File: config.mk
export PLATFORM = ihp-sg13g2
export DESIGN_NAME = rv32im_issue_ctrl
export DESIGN_NICKNAME = d
export VERILOG_FILES = /design/src/rtl/rv32im_issue_ctrl.sv
export SDC_FILE = /design/constraint.sdc
export NUM_CORES = 1
export LEC_CHECK = 0
export BUFFER_PORTS_ARGS = -buffer_cell sg13g2_buf_4
export CAP_MARGIN = 20
export CORE_AREA = 18 18 139 142
export CTS_BUF_LIST = sg13g2_buf_8 sg13g2_buf_16
export CTS_CLUSTER_DIAMETER = 40
export CTS_CLUSTER_SIZE = 8
export DETAILED_ROUTE_END_ITERATION = 8
export DIE_AREA = 0 0 157 160
export GPL_TIMING_DRIVEN = 0
export PLACE_DENSITY = 0.73
export SLEW_MARGIN = 20
export SYNTH_ARGS = -nofsm -noshare
export SYNTH_HDL_FRONTEND = slang
export SYNTH_SLANG_ARGS = --single-unit
File: constraint.sdc
create_clock -name clk_i -period 2.8 [get_ports clk_i]
set_input_delay 0.56 -clock clk_i [delete_from_list [all_inputs] [get_ports clk_i]]
set_output_delay 0.56 -clock clk_i [all_outputs]
set_load 0.03 [all_outputs]
File: src/rtl/rv32im_issue_ctrl.sv
// Issue sequencer between fetch and decode: scoreboards in-flight rd writes, stalls on
// RAW/WAW hazards and holds issue while a control transfer resolves, flushing decode on taken.
module rv32im_issue_ctrl #(
    parameter int XLEN         = 32,
    parameter int REG_BITS     = 5,
    parameter int MAX_INFLIGHT = 4
) (
    input  logic                              clk_i,
    input  logic                              clear_i,
    input  logic                              instr_valid_i,
    input  logic [XLEN-1:0]                   instruction_i,
    output logic                              decode_ready_o,
    output logic                              stall_o,
    input  logic                              wb_valid_i,
    input  logic [REG_BITS-1:0]               wb_rd_i,
    input  logic                              jump_resolved_i,
    input  logic                              jump_taken_i,
    output logic                              decode_flush_o,
    output logic                              clear_branch_stall_o,
    output logic [$clog2(MAX_INFLIGHT+1)-1:0] inflight_o,
    output logic [1:0]                        state_o
);
    localparam int NREG = 1 << REG_BITS;
    localparam int CW   = $clog2(MAX_INFLIGHT + 1);
    localparam logic [CW-1:0] MAX_CNT = CW'(MAX_INFLIGHT);

    localparam logic [1:0] ST_RUN       = 2'd0;
    localparam logic [1:0] ST_JUMP_WAIT = 2'd1;
    localparam logic [1:0] ST_FLUSH     = 2'd2;

    localparam logic [4:0] OP_LUI   = 5'b01101;
    localparam logic [4:0] OP_AUIPC = 5'b00101;
    localparam logic [4:0] OP_JAL   = 5'b11011;
    localparam logic [4:0] OP_JALR  = 5'b11001;
    localparam logic [4:0] OP_A     = 5'b01100;
    localparam logic [4:0] OP_S     = 5'b01000;
    localparam logic [4:0] OP_B     = 5'b11000;
    localparam logic [4:0] OP_FENCE = 5'b00011;
    localparam logic [4:0] OP_SYS   = 5'b11100;

    function automatic logic [NREG-1:0] onehot(input logic [REG_BITS-1:0] idx);
        logic [NREG-1:0] v;
        v      = '0;
        v[idx] = 1'b1;
        return v;
    endfunction

    logic [1:0]          state;
    logic [NREG-1:0]     pend;
    logic [NREG-1:0]     pend_next;
    logic [NREG-1:0]     wb_mask;
    logic [NREG-1:0]     eff;
    logic [CW-1:0]       inflight_next;
    logic [4:0]          op;
    logic [REG_BITS-1:0] rd;
    logic [REG_BITS-1:0] rs1;
    logic [REG_BITS-1:0] rs2;
    logic                uses_rs1;
    logic                uses_rs2;
    logic                writes_rd;
    logic                is_ctrl;
    logic                wb_frees;
    logic                hazard;
    logic                issue_wr;
    logic                unused_bits;

    assign op  = instruction_i[6:2];
    assign rd  = instruction_i[7 +: REG_BITS];
    assign rs1 = instruction_i[15 +: REG_BITS];
    assign rs2 = instruction_i[20 +: REG_BITS];
    assign unused_bits = ^{instruction_i[XLEN-1:25], instruction_i[1:0]};

    always_comb begin
        uses_rs1  = !(op == OP_LUI || op == OP_AUIPC || op == OP_JAL);
        uses_rs2  = (op == OP_A || op == OP_S || op == OP_B);
        writes_rd = (rd != '0) && !(op == OP_S || op == OP_B || op == OP_FENCE);
        is_ctrl   = (op == OP_JAL || op == OP_JALR || op == OP_B || op == OP_SYS);
    end

    // A same-cycle writeback is removed from the hazard view so the consumer issues at once.
    assign wb_mask  = wb_valid_i ? onehot(wb_rd_i) : '0;
    assign eff      = pend & ~wb_mask;
    assign wb_frees = wb_valid_i & pend[wb_rd_i];

    assign hazard = (uses_rs1 & eff[rs1])
                  | (uses_rs2 & eff[rs2])
                  | (writes_rd & eff[rd])
                  | (writes_rd & (inflight_o == MAX_CNT) & ~wb_frees);

    assign decode_ready_o = (state == ST_RUN) & instr_valid_i & ~hazard;
    assign stall_o        = instr_valid_i & ~decode_ready_o;
    assign issue_wr       = decode_ready_o & writes_rd;
    assign state_o        = state;

    // Clearing before setting lets a re-issue of the retiring register keep its bit.
    always_comb begin
        pend_next    = (pend & ~wb_mask) | (issue_wr ? onehot(rd) : '0);
        pend_next[0] = 1'b0;
        inflight_next = inflight_o;
        case ({issue_wr, wb_frees})
            2'b10:   inflight_next = inflight_o + CW'(1);
            2'b01:   inflight_next = inflight_o - CW'(1);
            default: inflight_next = inflight_o;
        endcase
    end

    always_ff @(posedge clk_i or posedge clear_i) begin
        if (clear_i) begin
            state                <= ST_RUN;
            pend                 <= '0;
            inflight_o           <= '0;
            decode_flush_o       <= 1'b0;
            clear_branch_stall_o <= 1'b0;
        end else begin
            pend                 <= pend_next;
            inflight_o           <= inflight_next;
            decode_flush_o       <= 1'b0;
            clear_branch_stall_o <= 1'b0;
            case (state)
                ST_RUN: begin
                    if (decode_ready_o && is_ctrl) state <= ST_JUMP_WAIT;
                end
                ST_JUMP_WAIT: begin
                    if (jump_resolved_i) begin
                        clear_branch_stall_o <= 1'b1;
                        if (jump_taken_i) begin
                            state          <= ST_FLUSH;
                            decode_flush_o <= 1'b1;
                        end else begin
                            state <= ST_RUN;
                        end
                    end
                end
                ST_FLUSH: state <= ST_RUN;
                default:  state <= ST_RUN;
            endcase
        end
    end
endmodule
File: ihp-sg13g2_excerpts/config.mk
# Some lines of ihp-sg13g2/config.mk
# A value set with ?= is a default, which the design's own settings replace.
export DONT_USE_CELLS += \
sg13g2_lgcp_1 \
sg13g2_sighold \
sg13g2_slgcp_1 \
sg13g2_dfrbp_2
export CORE_MARGIN ?= 17.5
export PLACE_DENSITY ?= 0.65
export MIN_ROUTING_LAYER    ?= Metal2
export MAX_ROUTING_LAYER    ?= Metal5
File: ihp-sg13g2_excerpts/tech.lef
# Some lines of ihp-sg13g2/lef/sg13g2_tech.lef
LAYER Metal1
  TYPE ROUTING ;
  DIRECTION HORIZONTAL ;
  PITCH 0.42 ;
  WIDTH 0.16 ;
END Metal1
LAYER Metal2
  TYPE ROUTING ;
  DIRECTION VERTICAL ;
  PITCH 0.48 ;
  WIDTH 0.20 ;
END Metal2
LAYER Metal3
  TYPE ROUTING ;
  DIRECTION HORIZONTAL ;
  PITCH 0.42 ;
  WIDTH 0.20 ;
END Metal3
LAYER Metal4
  TYPE ROUTING ;
  DIRECTION VERTICAL ;
  PITCH 0.48 ;
  WIDTH 0.20 ;
END Metal4
LAYER Metal5
  TYPE ROUTING ;
  DIRECTION HORIZONTAL ;
  PITCH 0.42 ;
  WIDTH 0.20 ;
END Metal5
# Some lines of ihp-sg13g2/lef/sg13g2_stdcell.lef
SITE CoreSite
  CLASS CORE ;
  SIZE 0.48 BY 3.78 ;
END CoreSite
File: ihp-sg13g2_excerpts/setRC.tcl
# Some lines of ihp-sg13g2/setRC.tcl
# kohm/um and pF/um, for estimates until the routed wires are extracted.
set_layer_rc -layer Metal2 -resistance 2.53519E-03 -capacitance 1.69121E-04
set_layer_rc -layer Metal3 -resistance 1.54329E-03 -capacitance 1.82832E-04
set_layer_rc -layer Metal4 -resistance 6.31424E-04 -capacitance 1.66454E-04
set_layer_rc -layer Metal5 -resistance 6.84051E-04 -capacitance 8.57431E-05
set_wire_rc -signal -resistance 2.07259E-03 -capacitance 1.73072E-04
set_wire_rc -clock -resistance 2.48603E-03 -capacitance 1.44812E-04
File: ihp-sg13g2_excerpts/cells.lib
/* An excerpt, not the whole library; the values are those that the flow read. Cells: for some kinds
   of gate, the type with the most instances after synthesis of run 1. Some cells of the worst setup
   path after layout of run 1 are included. Delay tables are given for some arcs of that path, cut
   to the rows and columns near its slews and loads. Other cells, attributes and tables are omitted.
   */
/* ihp-sg13g2/lib/sg13g2_stdcell_typ_1p20V_25C.lib */
library (sg13g2_stdcell_typ_1p20V_25C) {
  delay_model : table_lookup;
  capacitive_load_unit (1,pf);
  leakage_power_unit : "1pW";
  time_unit : "1ns";
  voltage_unit : "1V";
  nom_temperature : 25;
  nom_voltage : 1.2;
  operating_conditions (sg13g2_stdcell_typ_1p20V_25C) {
    process : 1;
    temperature : 25;
    voltage : 1.2;
  }
  lu_table_template (TIMING_DELAY_7x7ds1) {
    variable_1 : input_net_transition;
    variable_2 : total_output_net_capacitance;
  }
  cell (sg13g2_and2_2) {
    area : 10.8864;
    pin (X) {
      direction : "output";
      function : "(A*B)";
      max_capacitance : 0.6;
      timing () {
        related_pin : "B";
        timing_sense : positive_unate;
        timing_type : combinational;
        cell_fall (TIMING_DELAY_7x7ds1) {
          index_1 ("0.0966, 0.174, 0.3294");
          index_2 ("0.001, 0.0468, 0.078");
          values ( \
            "0.114146, 0.179688, 0.215261", \
            "0.142229, 0.209803, 0.245501", \
            "0.18397, 0.255724, 0.29167" \
          );
        }
      }
    }
    pin (A) {
      direction : "input";
      capacitance : 0.00253864;
    }
    pin (B) {
      direction : "input";
      capacitance : 0.00255322;
    }
  }
  cell (sg13g2_buf_4) {
    area : 14.5152;
    pin (X) {
      direction : "output";
      function : "A";
      max_capacitance : 1.2;
      timing () {
        related_pin : "A";
        timing_sense : positive_unate;
        timing_type : combinational;
        cell_fall (TIMING_DELAY_7x7ds1) {
          index_1 ("0.0186, 0.0966, 0.174");
          index_2 ("0.001, 0.0936, 0.156");
          values ( \
            "0.0624446, 0.126646, 0.162059", \
            "0.0998451, 0.165055, 0.200625", \
            "0.124525, 0.191821, 0.227359" \
          );
        }
      }
    }
    pin (A) {
      direction : "input";
      capacitance : 0.00370215;
    }
  }
  cell (sg13g2_dfrbpq_1) {
    area : 48.9888;
    cell_leakage_power : 510.516;
    pin (Q) {
      direction : "output";
      function : "IQ";
      max_capacitance : 0.3;
    }
    pin (CLK) {
      direction : "input";
      capacitance : 0.00276968;
    }
    pin (D) {
      direction : "input";
      capacitance : 0.00141962;
    }
    pin (RESET_B) {
      direction : "input";
      capacitance : 0.00508666;
    }
    ff (IQ,IQN) {
      clear : "RESET_B'";
      clocked_on : "CLK";
      next_state : "D";
    }
  }
  cell (sg13g2_nand3_1) {
    area : 9.072;
    cell_leakage_power : 87.1848;
    pin (Y) {
      direction : "output";
      function : "!(A*B*C)";
      max_capacitance : 0.3;
      timing () {
        related_pin : "A";
        timing_sense : negative_unate;
        timing_type : combinational;
        cell_fall (TIMING_DELAY_7x7ds1) {
          index_1 ("0.0186, 0.0966");
          index_2 ("0.001, 0.0234, 0.039");
          values ( \
            "0.0439296, 0.180243, 0.273306", \
            "0.0694206, 0.217081, 0.310674" \
          );
        }
      }
    }
    pin (A) {
      direction : "input";
      capacitance : 0.00287977;
    }
    pin (B) {
      direction : "input";
      capacitance : 0.00300949;
    }
    pin (C) {
      direction : "input";
      capacitance : 0.00297917;
    }
  }
  cell (sg13g2_o21ai_1) {
    area : 9.072;
    cell_leakage_power : 126.64;
    pin (Y) {
      direction : "output";
      function : "!((A1+A2)*B1)";
      max_capacitance : 0.3;
      timing () {
        related_pin : "A1";
        timing_sense : negative_unate;
        timing_type : combinational;
        cell_fall (TIMING_DELAY_7x7ds1) {
          index_1 ("0.0966, 0.174, 0.3294");
          index_2 ("0.001, 0.0234");
          values ( \
            "0.0732122, 0.176555", \
            "0.089886, 0.206298", \
            "0.11147, 0.254549" \
          );
        }
      }
    }
    pin (A1) {
      direction : "input";
      capacitance : 0.00337155;
    }
    pin (A2) {
      direction : "input";
      capacitance : 0.0033406;
    }
    pin (B1) {
      direction : "input";
      capacitance : 0.00320963;
    }
  }
}
### The excerpt's cells in the synthesized netlist of run 1

Instances and area
* nand3_1: count 65, area 589.7 µm²
* o21ai_1: count 49, area 444.5 µm²
* dfrbpq_1: count 38, area 1861.6 µm²
* buf_4: count 6, area 87.1 µm²
* types not in the excerpt (28): count 339, area 3474.0 µm²
* all cells: count 497, area 6456.9 µm²

### Slew, load and delay along the final worst setup path of run 1

Loads are pin plus wire capacitance. Wire resistance can move a delay away from a plain table lookup.

* path type: input-to-output
* input arrival: 0.5600 ns

Arc by arc
* buf_4: arc A->X, edge in and out fall->fall, input wire delay 0.0001 ns, input transition 0.0001 ns, fanout 5, load 0.0278 pF, cell delay 0.0718 ns, output arrival 0.6319 ns
* buf_8: arc A->X, edge in and out fall->fall, input wire delay 0.0005 ns, input transition 0.0342 ns, fanout 2, load 0.0221 pF, cell delay 0.0779 ns, output arrival 0.7103 ns
* buf_16: arc A->X, edge in and out fall->fall, input wire delay 0.0002 ns, input transition 0.0240 ns, fanout 4, load 0.0209 pF, cell delay 0.0692 ns, output arrival 0.7797 ns
* nor2_2: arc B->Y, edge in and out fall->rise, input wire delay 0.0001 ns, input transition 0.0201 ns, fanout 5, load 0.0295 pF, cell delay 0.1176 ns, output arrival 0.8974 ns
* buf_2: arc A->X, edge in and out rise->rise, input wire delay 0.0004 ns, input transition 0.1347 ns, fanout 2, load 0.0114 pF, cell delay 0.1217 ns, output arrival 1.0195 ns
* nand3_1: arc A->Y, edge in and out rise->fall, input wire delay 0.0001 ns, input transition 0.0384 ns, fanout 2, load 0.0150 pF, cell delay 0.1375 ns, output arrival 1.1571 ns
* buf_1: arc A->X, edge in and out fall->fall, input wire delay 0.0001 ns, input transition 0.1436 ns, fanout 2, load 0.0137 pF, cell delay 0.1300 ns, output arrival 1.2872 ns
* buf_1: arc A->X, edge in and out fall->fall, input wire delay 0.0003 ns, input transition 0.0535 ns, fanout 1, load 0.0074 pF, cell delay 0.0833 ns, output arrival 1.3709 ns
* a22oi_1: arc B2->Y, edge in and out fall->rise, input wire delay 0.0001 ns, input transition 0.0329 ns, fanout 1, load 0.0042 pF, cell delay 0.0733 ns, output arrival 1.4443 ns
* nand4_1: arc A->Y, edge in and out rise->fall, input wire delay 0.0000 ns, input transition 0.0796 ns, fanout 1, load 0.0090 pF, cell delay 0.1433 ns, output arrival 1.5877 ns
* or4_1: arc D->X, edge in and out fall->fall, input wire delay 0.0002 ns, input transition 0.1352 ns, fanout 1, load 0.0069 pF, cell delay 0.2016 ns, output arrival 1.7894 ns
* nor4_2: arc C->Y, edge in and out fall->rise, input wire delay 0.0001 ns, input transition 0.0534 ns, fanout 2, load 0.0151 pF, cell delay 0.1872 ns, output arrival 1.9766 ns
* o21ai_1: arc A1->Y, edge in and out rise->fall, input wire delay 0.0003 ns, input transition 0.1838 ns, fanout 3, load 0.0119 pF, cell delay 0.1487 ns, output arrival 2.1256 ns
* and2_2: arc B->X, edge in and out fall->fall, input wire delay 0.0001 ns, input transition 0.1018 ns, fanout 1, load 0.0151 pF, cell delay 0.1361 ns, output arrival 2.2619 ns
* buf_8: arc A->X, edge in and out fall->fall, input wire delay 0.0003 ns, input transition 0.0391 ns, fanout 1, load 0.0399 pF, cell delay 0.0861 ns, output arrival 2.3482 ns

* arrival: 2.3496 ns
* required time: 2.2400 ns
* path slack: -0.1096 ns

==> results of run 1 <==
cell families after synthesis:
family	count (synthesis)	synth area share, %
AO/OA/AOI/OAI	105	16.3
XOR/XNOR	3	0.674
buffers and inverters	68	9.61
flip-flops	38	28.8
multiplexers	14	5.79
AND/OR/NAND/NOR	269	38.8
worst max-delay path, stage by stage:
cell     delay [ns]
buf_4          0.07
buf_8          0.08
buf_16         0.07
nor2_2         0.12
buf_2          0.12
nand3_1        0.14
buf_1          0.13
buf_1          0.08
a22oi_1        0.07
nand4_1        0.14
or4_1          0.20
nor4_2         0.19
o21ai_1        0.15
and2_2         0.14
buf_8          0.09
through the flow:
stage | hold WS, ns | instance area (sq um)
after detailed placement | 0.311 | 7100
after global routing | 0.346 | 8510
after CTS | 0.318 | 8380
after global placement | 0.304 | 6880
final | 0.318 | 8510
after floorplan | 0.272 | 6460
flip-flops by register name, summed over array words and instances, names as in the netlist:
signal / flops
clear_branch_stall_o: 1
inflight_o: 3
pend: 31
state_o: 2
decode_flush_o: 1
cell usage after synthesis:
cell,n,area [sq um]
nor2b_1,14,127
a22oi_1,15,163
a21o_1,4,50.8
buf_1,22,160
nand3_1,65,590
nor3_1,10,90.7
a221oi_1,11,160
nor2b_2,1,12.7
or4_1,5,72.6
nor2_1,28,203
and3_1,10,127
buf_8,7,165
mux4_1,6,229
nand3b_1,4,50.8
nor2_2,2,21.8
o21ai_1,49,445
nor4_1,9,98.0
nand2b_1,13,118
inv_1,25,136
and2_1,19,172
buf_2,8,72.6
dfrbpq_1,38,1860
a21oi_1,26,236
or2_1,4,36.3
buf_4,6,87.1
nand4_1,24,261
mux2_1,8,145
nor4_2,1,21.8
or3_1,4,50.8
xnor2_1,3,43.5
nand2_1,50,363
and4_1,6,87.1
worst max path at each step:
stage                     endpoint  slack [ns]  startpoint  cells past startpoint
after floorplan            stall_o        0.18  wb_valid_i                     12
after global placement     stall_o       -0.34  wb_rd_i[2]                     14
after detailed placement   stall_o       -0.63  wb_rd_i[2]                     17
after CTS                  stall_o       -0.04  wb_rd_i[2]                     18
after global routing       stall_o       -0.17  wb_rd_i[1]                     15
final                      stall_o       -0.11  wb_rd_i[1]                     15
what timing repair did:
| item | 4_1_cts | 5_1_grt |
|---|---|---|
| setup buffers | 89 | 15 |
| pin swaps | 45 | 13 |
| gates resized for setup | 60 | 19 |
| setup endpoints to repair | 24 | 26 |
report_power, final:
group	switching [mW]	internal (mW)	total, mW
clock network	0.150	0.238	0.388
logic	0.346	0.296	0.641
registers	0.0924	0.916	1.01
layer usage:
layer	vias up	routed length [microns]	global-route usage (%)
Metal5	-	391	0.216
Metal4	39	3610	2.98
Metal3	462	7700	15.4
Metal2	2163	9100	28.1
Metal1	2156	-	-
layout make-up:
type | instances | area share (%)
timing repair buffer | 152 | 19.9
buffer | 39 | 6.84
multi-input combinational | 391 | 47.2
sequential | 38 | 21.9
clock inverter | 2 | 0.128
clock buffer | 9 | 2.49
inverter | 25 | 1.62
==> impl_metrics.csv, run 1 <==
group,metric,value,unit
outcome,status,"finished, violations left",
outcome,violations,"negative setup slack",
logic_synthesis,synth_cell_types,32,
timing,skew,0.00406,ns
hold_path,hold_path_depth,2,
cells_and_area,syn2layout_area_growth,31.9,%
floorplanning,initial_core_util,44.3,%
timing,clock.fmax,344,MHz
logic_synthesis,ys_seq_area_share,28.8,%
clock_tree,clockRootBuffer,"buf_8",
clock_tree,cts_sinks,38,
logic_synthesis,postSynthCellCount,497,
worst_setup_path,r2r-start,"pend[14]",
pwr,power_leakage,433,nW
floorplanning,io_pins,52,
worst_setup_path,critical_path_class,"in -> out",
cells_and_area,final_core_util,58.4,%
worst_setup_path,cp_max_fo,5,
place,hpwl,14900,microns
global_routing,grt_max_degree,9,
hold_path,hold_path.class,"reg -> reg",
clock_tree,cts_hold_buf,0,
floorplanning,nWellTaps,0,
timing,rsz0062_at_grt,"yes",
routing,wl_per_cell,31.7,microns
timing,maxSlewHeadroom,83.2,%
worst_setup_path,end_kind,"output pin",
routing,drt_pass1_iterations,4,
timing,finalHoldViolations,0,
logic_synthesis,ys_ff_latch,38,
timing,fanout_violations,0,
pwr,power,2.04,mW
clock_tree,insertion_delay,0.18,ns
worst_setup_path,required,2.24,ns
clock_tree,clockBufferDepth,2,
timing,min_period,2.91,ns
worst_setup_path,r2r_end,"state_o[0]",
global_routing,grt-ovfl-total,0,
clock_tree,cts.htree.levels,3,
global_routing,grt_pass1_vias,4539,
timing,setup_violations,2,
routing,wirelength,20800,microns
logic_synthesis,avgSynthCellArea,13.0,sq um
place,dp_cells,556,
place,place_ws,-0.630,ns
routing,drc,0,
logic_synthesis,netlist_area,0.00646,sq mm
pwr,power_density,239,mW/mm^2
timing,worstMarginPinSlew,0.421,ns
timing,slew_viol_final,0,
cells_and_area,final_nets,699,
floorplanning,rows,32,
run,maxCapViolations,0,
pwr,peakVddDrop,4780,uV
clock_tree,cts_made_buffers,9,
cells_and_area,final_cell_mix,"buf_1, nand3_1, o21ai_1",
floorplanning,core,0.0146,sq mm
hold_path,hold_end,"pend[18]",
place,port_buffers,29,
place,place.gp.congestion,0.606,
global_routing,antenna_found_initial,0,
clock_tree,clk_pin_slew_worst_paths,0.03,ns
worst_setup_path,start_kind,"input port",
timing,post-route-period-util,104,%
cells_and_area,fillers,808,
floorplanning,dieHeight,160,microns
routing,drtIter0Drc,622,
routing,vias,4820,
clock_tree,cts_tree,"done",
cells_and_area,drive_gt1_share,15.1,%
worst_setup_path,reg2reg_slack,0.75,ns
routing,vias_per_cell,7.35,
routing,drt.antenna.violating_nets,0,
floorplanning,die_area,0.0251,sq mm
worst_setup_path,ff2ff_path_depth,17,
global_routing,grt_pass1_wl,31800,microns
cells_and_area,antennaDiodeCount,0,
cells_and_area,instances_no_fill,656,
global_routing,track_usage,11.3,%
floorplanning,die_w,157,microns
worst_setup_path,cp.arrival,2.35,ns
hold_path,hold_start,"pend[18]",
logic_synthesis,synth_fp_nets,540,
cells_and_area,seq_area,0.00186,sq mm
cells_and_area,multi_input_area,0.00402,sq mm
cells_and_area,mostFrequentLayoutCell,"buf_1",
timing,timing.final.ws_setup,-0.110,ns
timing,fin_tns_setup,-0.205,ns
logic_synthesis,yosys_warnings,1,
Note: power is estimated with default switching activity, not from simulation.
==> inputs of run 2 (changes only) <==
==> constraint.sdc (replaced) <==
create_clock -name clk_i -period 2.8 [get_ports clk_i]
set_input_delay 0.14 -clock clk_i [delete_from_list [all_inputs] [get_ports clk_i]]
set_output_delay 0.14 -clock clk_i [all_outputs]
set_load 0.03 [all_outputs]
==> run 2 against run 1 <==
  * Count of clock-buffer cells in the layout did not move
  * Global-route usage fell by 1.1 points
  * Sequential power barely moved
  * Utilization fell by 7.7 points
  * Final area fell by 13%
  * Sequential share of layout area rose by 3.3 points
  * Die area did not move
  * Non-clock buffer count fell by 80
  * Hold slack got worse by 0.20 ns
  * The run now ends clean
  * Critical endpoint unchanged
  * Clock skew barely moved
  * Register-to-register slack improved by 0.05 ns
  * Routed wire length fell by 9.2%
==> impl_metrics.csv, run 2 (synthesis results as in run 1) <==
group,metric,value,unit
routing,wl_per_cell,32.8,microns
routing,wirelength,18900,microns
place,hpwl,14900,microns
routing,route.metal3.wl,7450,microns
outcome,status,"completed",
timing,maxSlewHeadroom,83.1,%
timing,fin_tns_setup,0,ns
floorplanning,nWellTaps,0,
global_routing,grt-ovfl-total,0,
cells_and_area,mostFrequentLayoutCell,"nand3_1",
clock_tree,cts.htree.levels,3,
cells_and_area,antennaDiodeCount,0,
pwr,power_leakage,473,nW
global_routing,grt.busiest_layer,"Metal2",
pwr,power_density,265,mW/mm^2
cells_and_area,top_register,"pend",
floorplanning,rows,32,
timing,rsz0062_at_grt,"no",
timing,fanout_violations,0,
timing,post-route-period-util,92.7,%
worst_setup_path,cp.arrival,2.46,ns
worst_setup_path,cp_max_fo,8,
cells_and_area,fin_area,0.00739,sq mm
clock_tree,clk_pin_slew_worst_paths,0.03,ns
routing,drt_pass1_iterations,5,
floorplanning,io_pins,52,
cells_and_area,final_nets,619,
cells_and_area,largest_register_ffs,31,
global_routing,antenna_found_initial,0,
floorplanning,die_area,0.0251,sq mm
timing,slew_viol_final,0,
clock_tree,cts_made_buffers,9,
place,place.gp.congestion,0.606,
global_routing,grt_pass1_vias,4108,
routing,drt.antenna.violating_nets,0,
routing,vias,4317,
timing,finalHoldViolations,0,
global_routing,track_usage,10.2,%
routing,metal4_length,2630,microns
cells_and_area,final_cell_mix,"nand3_1, buf_1, nand2_1",
global_routing,gr-usage-metal2,24.6,%
routing,metal2_length,8520,microns
clock_tree,cts_tree,"done",
clock_tree,clockBufferDepth,2,
pwr,peakVddDrop,4410,uV
run,maxCapViolations,0,
floorplanning,dieHeight,160,microns
global_routing,grt_pass1_wl,28500,microns
cells_and_area,drive_gt1_share,11.1,%
worst_setup_path,start_kind,"input port",
global_routing,grt_max_degree,9,
floorplanning,core,0.0146,sq mm
routing,drtIter0Drc,437,
timing,setup_violations,0,
floorplanning,initial_core_util,44.3,%
cells_and_area,syn2layout_area_growth,14.4,%
clock_tree,insertion_delay,0.18,ns
worst_setup_path,end_kind,"output pin",
worst_setup_path,required,2.66,ns
routing,drc,0,
hold_path,hold_path.class,"in -> reg",
place,port_buffers,29,
global_routing,grt.metal4_usage,2.27,%
clock_tree,clockRootBuffer,"buf_8",
routing,vias_per_cell,7.49,
timing,min_period,2.60,ns
floorplanning,die_w,157,microns
worst_setup_path,critical_path_class,"in -> out",
timing,skew,0.00408,ns
global_routing,use_metal3,14.7,%
clock_tree,cts_sinks,38,
worst_setup_path,reg2reg_slack,0.80,ns
place,placed_cell_area,0.00710,sq mm
timing,worstMarginPinSlew,0.423,ns
timing,clock.fmax,385,MHz
[run 2: worst max-delay path: stages]
cell and delay [ns]:
buf_4 0.07, buf_4 0.08, buf_1 0.20, nor2_2 0.25, nand3_1 0.26, a22oi_1 0.13
a22oi_1 0.11, and4_1 0.12, or4_1 0.20, a221oi_1 0.23, buf_1 0.16, buf_1 0.18
o21ai_1 0.13, and2_1 0.11, buf_4 0.09
[run 2: final cells by class]
class / count / area [sq um]
flip-flops and latches: 38 / 1860
inverters: 25 / 136
plain buffers: 43 / 484
clock inverters: 2 / 10.9
multi-input cells: 391 / 3980
repair buffers: 68 / 706
clock buffers: 9 / 212
fillers: 916 / 7190
[run 2: worst paths after layout]
path,from,cells past startpoint,endpoint
setup / recovery,wb_rd_i[1],15,stall_o
hold / removal,jump_taken_i,2,state_o[1]
setup reg to reg,pend[26],11,pend[23]
hold reg to reg,pend[18],2,pend[18]
max in group asynchronous,clear_i,4,pend[7]
min in group asynchronous,clear_i,3,pend[1]
[run 2: layer usage]
| layer | vias to the layer above | part of all wire (%) |
|---|---|---|
| Metal1 | 1993 | - |
| Metal5 | - | 1.5 |
| Metal4 | 22 | 14 |
| Metal2 | 1951 | 45 |
| Metal3 | 351 | 39 |
[run 2: where the power goes]
part	total [mW]	switching, mW	internal, mW
sequential	1.01	0.0922	0.916
clock	0.387	0.149	0.238
combinational	0.559	0.320	0.239
total	1.95	0.561	1.39
[run 2: repair_timing]
| item | CTS | global route |
|---|---|---|
| setup buffers | 0 | 9 |
| endpoints found under the hold margin | 0 | 0 |
| gates resized for setup | 0 | 0 |
| endpoints found under the setup margin | 0 | 2 |
| hold buffers | 0 | 0 |
[run 2: metrics by stage]
stage	hold slack [ns]	setup WS [ns]	cells	power, mW	util, %
detailed placement	0.296	0.160	556	1.56	48.7
global placement	0.294	0.439	526	1.53	47.2
finish	0.115	0.203	576	1.95	50.7
global route	0.0951	0.00537	576	2.04	50.7
floorplan	0.227	0.933	497	1.35	-
CTS	0.107	0.200	567	1.94	50.2
==> inputs of run 3 (changes only) <==
PLACE_DENSITY = not set   (was 0.73)
clock period = 2.9 ns   (was 2.8 ns; I/O delays follow)
==> run 3 against run 2 <==
  * Critical path depth is 2 higher
  * Via count decreased by 2.2%
  * Critical endpoint unchanged
  * Combinational power fell by 3%
  * Global-route usage hardly changed
  * Non-clock buffer count down 8
==> impl_metrics.csv, run 3 (synthesis results as in run 1) <==
group,metric,value,unit
worst_setup_path,path_cells,"buf_4 -> buf_8 -> buf_1 -> nor2b_1 -> buf_2 -> buf_1 -> nand3_1 -> a22oi_1 -> a22oi_1 -> and4_1 -> or4_1 -> a221oi_1 -> buf_1 -> buf_1 -> o21ai_1 -> and2_1 -> buf_4",
worst_setup_path,cp.arrival,2.59,ns
timing,finalHoldViolations,0,
clock_tree,cts_setup_buffers,0,
place,placed_cell_area,0.00710,sq mm
cells_and_area,fin_area,0.00733,sq mm
timing,clock.fmax,366,MHz
worst_setup_path,slowest_delay,0.27,ns
floorplanning,initial_core_util,44.3,%
pwr,peakVddDrop,2350,uV
global_routing,grt-ovfl-total,0,
worst_setup_path,cpMaxStageDelayCell,"nand3_1",
global_routing,grt_pass1_vias,4119,
worst_setup_path,ff2ff_path_depth,11,
worst_setup_path,r2r_end,"pend[7]",
clock_tree,clk_pin_slew_worst_paths,0.03,ns
worst_setup_path,start_kind,"input port",
hold_path,hold_path.class,"in -> reg",
cells_and_area,multi_input_area,0.00398,sq mm
floorplanning,die_w,157,microns
routing,drtIter0Drc,360,
timing,fanout_violations,0,
worst_setup_path,crit_path_frequent_cell,"buf_1",
timing,min_period,2.73,ns
global_routing,antenna_found_initial,0,
timing,setup_violations,0,
cells_and_area,antennaDiodeCount,0,
pwr,power_leakage,480,nW
timing,slew_viol_final,0,
timing,skew,0.00593,ns
timing,maxSlewHeadroom,79.6,%
clock_tree,cts.htree.levels,3,
worst_setup_path,critical_path_class,"in -> out",
worst_setup_path,required,2.76,ns
clock_tree,cts_made_buffers,9,
routing,vias_per_cell,7.43,
clock_tree,cts_resized,0,
cells_and_area,seq_area,0.00186,sq mm
routing,drt.antenna.violating_nets,0,
place,port_buffers,29,
timing,post-route-period-util,94.2,%
clock_tree,insertion_delay,0.18,ns
routing,wl_per_cell,33.1,microns
outcome,status,"completed",
place,place.gp.congestion,0.652,
hold_path,hold_start,"jump_taken_i",
clock_tree,clockRootBuffer,"buf_8",
floorplanning,io_pins,52,
clock_tree,cts_tree,"done",
routing,drc,0,
cells_and_area,final_nets,611,
routing,wirelength,18800,microns
floorplanning,core,0.0146,sq mm
hold_path,hold_path_depth,2,
timing,fin_tns_setup,0,ns
timing,rsz0062_at_grt,"no",
cells_and_area,mostFrequentLayoutCell,"nand3_1",
clock_tree,cts_hold_buf,0,
cells_and_area,fillers,911,
global_routing,grt_pass1_wl,28200,microns
floorplanning,dieHeight,160,microns
clock_tree,cts_sinks,38,
clock_tree,clockBufferDepth,2,
timing,worstMarginPinSlew,0.511,ns
cells_and_area,syn2layout_area_growth,13.5,%
cells_and_area,largest_register_ffs,31,
worst_setup_path,reg2reg_slack,0.90,ns
routing,drt_pass1_iterations,4,
pwr,power_density,258,mW/mm^2
cells_and_area,top_register,"pend",
global_routing,track_usage,10.2,%
place,hpwl,15000,microns
cells_and_area,final_cell_mix,"nand3_1, buf_1, nand2_1",
hold_path,hold_end,"state_o[1]",
run,maxCapViolations,0,
worst_setup_path,cp_max_fo,8,
floorplanning,nWellTaps,0,
cells_and_area,drive_gt1_share,11.1,%
worst_setup_path,r2r-start,"pend[11]",
worst_setup_path,end_kind,"output pin",
global_routing,grt_max_degree,9,
floorplanning,rows,32,
routing,vias,4220,
floorplanning,die_area,0.0251,sq mm
[run 3: cell types whose count changed in the layout (fill, tap and decap cells not counted)]
cell,previous run,this run
buf_1,60,53
buf_2,9,8
[run 3: worst max path at each step]
stage	start	endpoint	cells past startpoint
floorplan	wb_rd_i[0]	pend[31]	14
global placement	wb_rd_i[1]	pend[31]	13
detailed placement	wb_rd_i[2]	pend[28]	17
CTS	wb_rd_i[2]	stall_o	17
global route	wb_rd_i[2]	stall_o	17
finish	wb_rd_i[2]	stall_o	17
[run 3: routing by layer]
| layer | GRT usage [%] | wire [microns] |
|---|---|---|
| Metal5 | 0.404 | 276 |
| Metal4 | 1.35 | 1940 |
| Metal3 | 16.1 | 8190 |
| Metal2 | 23.6 | 8390 |
[run 3: layout make-up]
class	instances	area share [%]
buffer	43	6.61
clock buffer	9	2.90
clock inverter	2	0.149
inverter	25	1.86
multi-input combinational	391	54.3
sequential	38	25.4
timing repair buffer	60	8.82
[run 3: stage by stage]
step	std cells	worst slack (ns)	hold slack, ns	util, %	power [mW]
3_3_place_gp	526	0.534	0.294	47.2	1.48
5_1_grt	568	0.0124	0.100	50.3	1.98
6_report	568	0.167	0.125	50.3	1.89
3_5_place_dp	557	0.232	0.304	48.7	1.50
2_1_floorplan	497	1.03	0.232	-	1.31
4_1_cts	568	0.254	0.115	50.3	1.88
[run 3: where the power goes]
group | switching, mW | total (mW) | internal [mW]
sequential | 0.0849 | 0.970 | 0.885
clock | 0.149 | 0.379 | 0.230
combinational | 0.310 | 0.541 | 0.231
total | 0.544 | 1.89 | 1.34
[run 3: critical path, delay by kind of cell]
kind	cells	cell delay, ns
buf+inv	8	1.00
simple gates	5	0.78
compound gates	4	0.66
